## src/rtl/reg_file_mp.sv

```systemverilog
// Multi-port register file with per-register busy scoreboard.
// Optional same-cycle write-to-read forwarding: define REG_FILE_BYPASS_EN.
module reg_file_mp #(
   parameter int DATA_WIDTH = 32,
   parameter int DEPTH      = 32,
   parameter int ADDR_WIDTH = $clog2(DEPTH),
   parameter int NUM_RD     = 2,
   parameter int NUM_WR     = 2,
   parameter int ZERO_REG   = 1
) (
   input  logic                         clk,
   input  logic                         rst_n,
   input  logic [NUM_WR-1:0]            wr_en,
   input  logic [NUM_WR*ADDR_WIDTH-1:0] addr_wr,
   input  logic [NUM_WR*DATA_WIDTH-1:0] data_wr,
   input  logic [NUM_RD*ADDR_WIDTH-1:0] addr_rd,
   output logic [NUM_RD*DATA_WIDTH-1:0] data_rd,
   input  logic                         busy_set_en,
   input  logic [ADDR_WIDTH-1:0]        busy_set_addr,
   output logic [NUM_RD-1:0]            busy_rd,
   output logic [DEPTH-1:0]             busy_vec
);

   generate
      if (DEPTH != 2**ADDR_WIDTH) begin : g_bad_depth
         $error("reg_file_mp: DEPTH must equal 2**ADDR_WIDTH");
      end
   endgenerate

   logic [DATA_WIDTH-1:0] r_mem [DEPTH];
   logic [DEPTH-1:0]      r_busy;

   logic [ADDR_WIDTH-1:0] w_waddr [NUM_WR];
   logic [DATA_WIDTH-1:0] w_wdata [NUM_WR];
   logic [NUM_WR-1:0]     w_wvld;
   logic [ADDR_WIDTH-1:0] w_raddr [NUM_RD];
   logic                  w_set_vld;
   logic [DEPTH-1:0]      w_busy_nxt;

   // Writes and busy-sets aimed at a hardwired x0 are dropped here.
   always_comb begin
      for (int k = 0; k < NUM_WR; k++) begin
         w_waddr[k] = addr_wr[k*ADDR_WIDTH +: ADDR_WIDTH];
         w_wdata[k] = data_wr[k*DATA_WIDTH +: DATA_WIDTH];
         w_wvld[k]  = wr_en[k] &&
                      !(ZERO_REG != 0 && w_waddr[k] == '0);
      end
      for (int p = 0; p < NUM_RD; p++) begin
         w_raddr[p] = addr_rd[p*ADDR_WIDTH +: ADDR_WIDTH];
      end
      w_set_vld = busy_set_en &&
                  !(ZERO_REG != 0 && busy_set_addr == '0);
   end

   // A new producer outranks the completing one, so set follows clear.
   always_comb begin
      w_busy_nxt = r_busy;
      for (int k = 0; k < NUM_WR; k++) begin
         if (w_wvld[k]) w_busy_nxt[w_waddr[k]] = 1'b0;
      end
      if (w_set_vld) w_busy_nxt[busy_set_addr] = 1'b1;
   end

   always_ff @(posedge clk) begin
      if (!rst_n) begin
         for (int i = 0; i < DEPTH; i++) r_mem[i] <= '0;
         r_busy <= '0;
      end else begin
         for (int k = 0; k < NUM_WR; k++) begin
            if (w_wvld[k]) r_mem[w_waddr[k]] <= w_wdata[k];
         end
         r_busy <= w_busy_nxt;
      end
   end

   always_comb begin
      data_rd = '0;
      busy_rd = '0;
      for (int p = 0; p < NUM_RD; p++) begin
         data_rd[p*DATA_WIDTH +: DATA_WIDTH] = r_mem[w_raddr[p]];
         busy_rd[p] = r_busy[w_raddr[p]];
`ifdef REG_FILE_BYPASS_EN
         for (int k = 0; k < NUM_WR; k++) begin
            if (w_wvld[k] && w_waddr[k] == w_raddr[p]) begin
               data_rd[p*DATA_WIDTH +: DATA_WIDTH] = w_wdata[k];
               busy_rd[p] = busy_set_en &&
                            busy_set_addr == w_raddr[p];
            end
         end
`endif
         if (ZERO_REG != 0 && w_raddr[p] == '0) begin
            data_rd[p*DATA_WIDTH +: DATA_WIDTH] = '0;
            busy_rd[p] = 1'b0;
         end
      end
   end

   assign busy_vec = r_busy;

endmodule

```

## config.mk

```make
export PLATFORM = asap7
export DESIGN_NAME = reg_file_mp
export DESIGN_NICKNAME = d
export VERILOG_FILES = /design/src/rtl/reg_file_mp.sv
export SDC_FILE = /design/constraint.sdc
export NUM_CORES = 2
export LEC_CHECK = 0
export ABC_AREA = 0
export BUFFER_PORTS_ARGS = -buffer_cell BUFx2_ASAP7_75t_R
export CAP_MARGIN = 20
export CORE_MARGIN = 0.5
export CORE_UTILIZATION = 31
export CORNER = WC
export CTS_BUF_LIST = BUFx16f_ASAP7_75t_R
export CTS_CLUSTER_DIAMETER = 40
export DETAILED_ROUTE_END_ITERATION = 8
export PLACE_DENSITY = 0.46
export SLEW_MARGIN = 10
export SYNTH_ARGS = -nofsm -noshare
export SYNTH_HDL_FRONTEND = slang
export SYNTH_SLANG_ARGS = --single-unit
```

## constraint.sdc

```tcl
# times in ps, capacitances in fF
create_clock -name clk -period 1635 [get_ports clk]
set_input_delay 327 -clock clk [delete_from_list [all_inputs] [get_ports clk]]
set_output_delay 327 -clock clk [all_outputs]
set_load 2 [all_outputs]
```

==> results.txt <==
Setup TNS - 0 ps
Die height - 59.0 um
Nets - 8392
Worst setup EP type - output pin
RR Endpoint - r_mem[21][13]
Mapped cell area - 1040 sq um
Share of the yosys chip area belonging to registers - 28.6%
TritonCTS Buffers - 67
Yosys Warn Count - 1
Io pins - 192
Number of global-route vias before repair - 73600
Area of the multi-input gates - 599 sq um
Crit path time final - 1347 ps
Dpl hpwl - 28.8 mm
Final Util - 30.6%
Outcome - finished, final reports clean
VDD IR max - 0.745 mV
Non-Filler Instances - 8997
Placed insts - 8860
#FFs+latches synth - 1023
Critical setup path kind - in2out
Grt ovf - 0
RePlAce Congestion - 0.619
Hold Fails Final Rpt - 0
Power per cell area - 1450 nW/um^2
Max-cap violations - 0
Synthesized instance count - 9148
Syn-to-layout area delta - -1.86%
Post-synth ARST share - 0%
Most common cell after layout, fill and taps aside - OA211x2
PostCTS Resize Cnt - 0
RSZ-0062 raised after global routing - no
Vias - 93600
M2 Wirelength - 16.0 mm
Max-slew violations - 0
Hold Crit Class - reg2reg
Routed wire length on M4 - 6.26 mm
Slew @ Worst Pin - 287 ps
Max Fanout on Critical Path - 30
Skew-Pair Late Insertion Delay - 133 ps
Vias per cell - 10.4
WL final - 46.5 mm
Hold buffers post-CTS - 0
Fraction of layout cells with a size suffix above 1 - 33.9%
Post-synth top flop - DFFHQNx1
CTS tree - built
Row count - 214
Routed WL per cell - 5.16 um
DR iter-0 viols - 2814
Clock Root Buffer - BUFx16f
Clock power share - 33.8%
Switching share of power - 30.8%
Setup violators final - 0
Setup crit start kind - input pin
Tcrit/Tclk final - 82.4%
Antenna viol nets, final - 0
Max Clock Freq - 0.742 GHz
Reg area - 298 sq um
NetSw - 0.000458 W
Core area - 3350 sq um
Min-delay src - busy_vec[16]
R2R Path Start - r_mem[21][13]
Postcts setup bufs - 0
Commonest non-fill, non-tap cells in the layout - OA211x2 (1251), NAND2x1 (1174), DFFHQNx1 (1023), AO21x1 (887), INVx1 (855)
Syn Nets - 9242
Syn Area/Cell - 0.114 sq um
Largest net degree at the start of global routing - 89
Die ar. - 3490 sq um
First-pass GRT wire length - 59.9 mm
Crit path capture - data_rd[44]
Crit-path max cell delay - 120 ps
Family with the most delay on the worst path - buffers and inverters
CTS H-tree depth - 3
Yosys cell types - 41
Clock sinks - 1023
Hold_ws - 78.1 ps
PortBufs - 190
Starting Density - 31.2%
R2R depth - 3
Worst clock skew - 0 ps
Residual DRC count - 0
CP Data Arrival Time - 1020 ps
Logic gate share of total power - 23.1%
Antenna diodes - 0
Critical path buffer and inverter count - 4
Drt pass-1 iters - 6
Cells along the critical path - BUFx4 > INVx4 > AND2x2 > BUFx5 > OA211x2 > OR5x1 > AND3x1 > BUFx2
Reg clk slew, reported paths - 23 ps
Slowest stage cell, crit path - AND2x2
CP startpoint - addr_rd[7]
Die Wd - 59.0 um
R2R Setup Slk - 1396 ps
M3 WL - 22.3 mm
Internal power - 0.00102 W
Sequential Power Share - 43.1%
Max-slew headroom - 10.2%
Leak - 12300 nW
Clock Path Buffers - 3
Gr usage total - 15.2%
Req. time, crit path - 1308 ps
CP Depth - 8
Fillers - 15700
## registers in the layout, summed over array words and instances (netlist names)
register / flops
busy_vec: 31
r_mem: 992
## synthesized netlist by cell type, types with 21 or more instances
cell         n  area (sq um)
AND3x1     195          17.1
INVx1      854          37.4
AO22x1     170          22.3
AO221x1    247          36.0
AND2x2     224          19.6
AO222x2     32          5.60
OA211x2   1251           146
AOI221x1    54          11.0
OR3x1      318          27.8
AOI22x1     21          3.06
NOR2x1     377          33.0
AO32x1      59          6.88
OAI21x1     25          2.92
AO21x1     887          77.6
OR4x1       23          2.35
OA21x2     696          71.0
BUFx6f      35          5.10
DFFHQNx1  1023           298
BUFx3      234          20.5
AND4x1      28          2.86
OR5x1       37          4.32
BUFx2     1113          81.1
NAND2x1   1174           103
## kinds of logic (layout without fill, tap and decap cells)
| group | after synthesis | after routing | share of synthesized area, % |
|---|---|---|---|
| flip-flops | 1023 | 1023 | 28.6 |
| AND/OR/NAND/NOR | 2396 | 2396 | 20.3 |
| buffers and inverters | 2256 | 1461 | 14.1 |
| other | 1 | 1 | 0.00419 |
| AO/OA/AOI/OAI | 3472 | 3472 | 37.0 |
## power groups by stage
stage                     sequential (W)  combinational, W  clock (W)
after detailed placement        0.000658          0.000334          0
after floorplan                 0.000655          0.000271          0
after CTS                       0.000641          0.000335   0.000501
after global routing            0.000642          0.000350   0.000520
final                           0.000640          0.000343   0.000503
after global placement          0.000658          0.000333          0
## final cells by class
type	instances	share of cell area, %
multi-input combinational	5868	58.5
timing repair buffer	478	4.12
clock buffer	75	2.35
inverter	859	3.71
tie	1	0.00427
sequential	1023	29.1
tap	644	1.83
clock inverter	49	0.406
## per-stage QoR
step / area [sq um] / total power, W / setup WS (ps)
floorplan: 1040 / 0.000926 / 635
global placement: 993 / 0.000991 / 332
detailed placement: 993 / 0.000992 / 329
CTS: 1020 / 0.00148 / 329
global route: 1020 / 0.00151 / 295
finish: 1020 / 0.00149 / 288
## worst min path at each step
| stage | endpoint | slack (ps) | depth (start not counted) |
|---|---|---|---|
| 4_1_cts | busy_vec[16] | 78 | 1 |
| 3_3_place_gp | busy_vec[14] | 77 | 1 |
| 5_1_grt | busy_vec[16] | 81 | 1 |
| 2_1_floorplan | busy_vec[4] | 75 | 1 |
| 6_report | busy_vec[16] | 78 | 1 |
| 3_5_place_dp | busy_vec[16] | 78 | 1 |
## per-layer routing
| layer | part of all wire (%) | GRT usage [%] | vias up |
|---|---|---|---|
| M1 | - | - | 30000 |
| M2 | 34 | 33.0 | 53700 |
| M3 | 48 | 31.2 | 8775 |
| M4 | 13 | 5.69 | 1084 |
| M5 | 3.9 | 3.74 | 23 |
| M6 | 0.047 | 0.0320 | 9 |
| M7 | 0.082 | 0.107 | - |
Note: power is estimated with default switching activity, not from simulation.
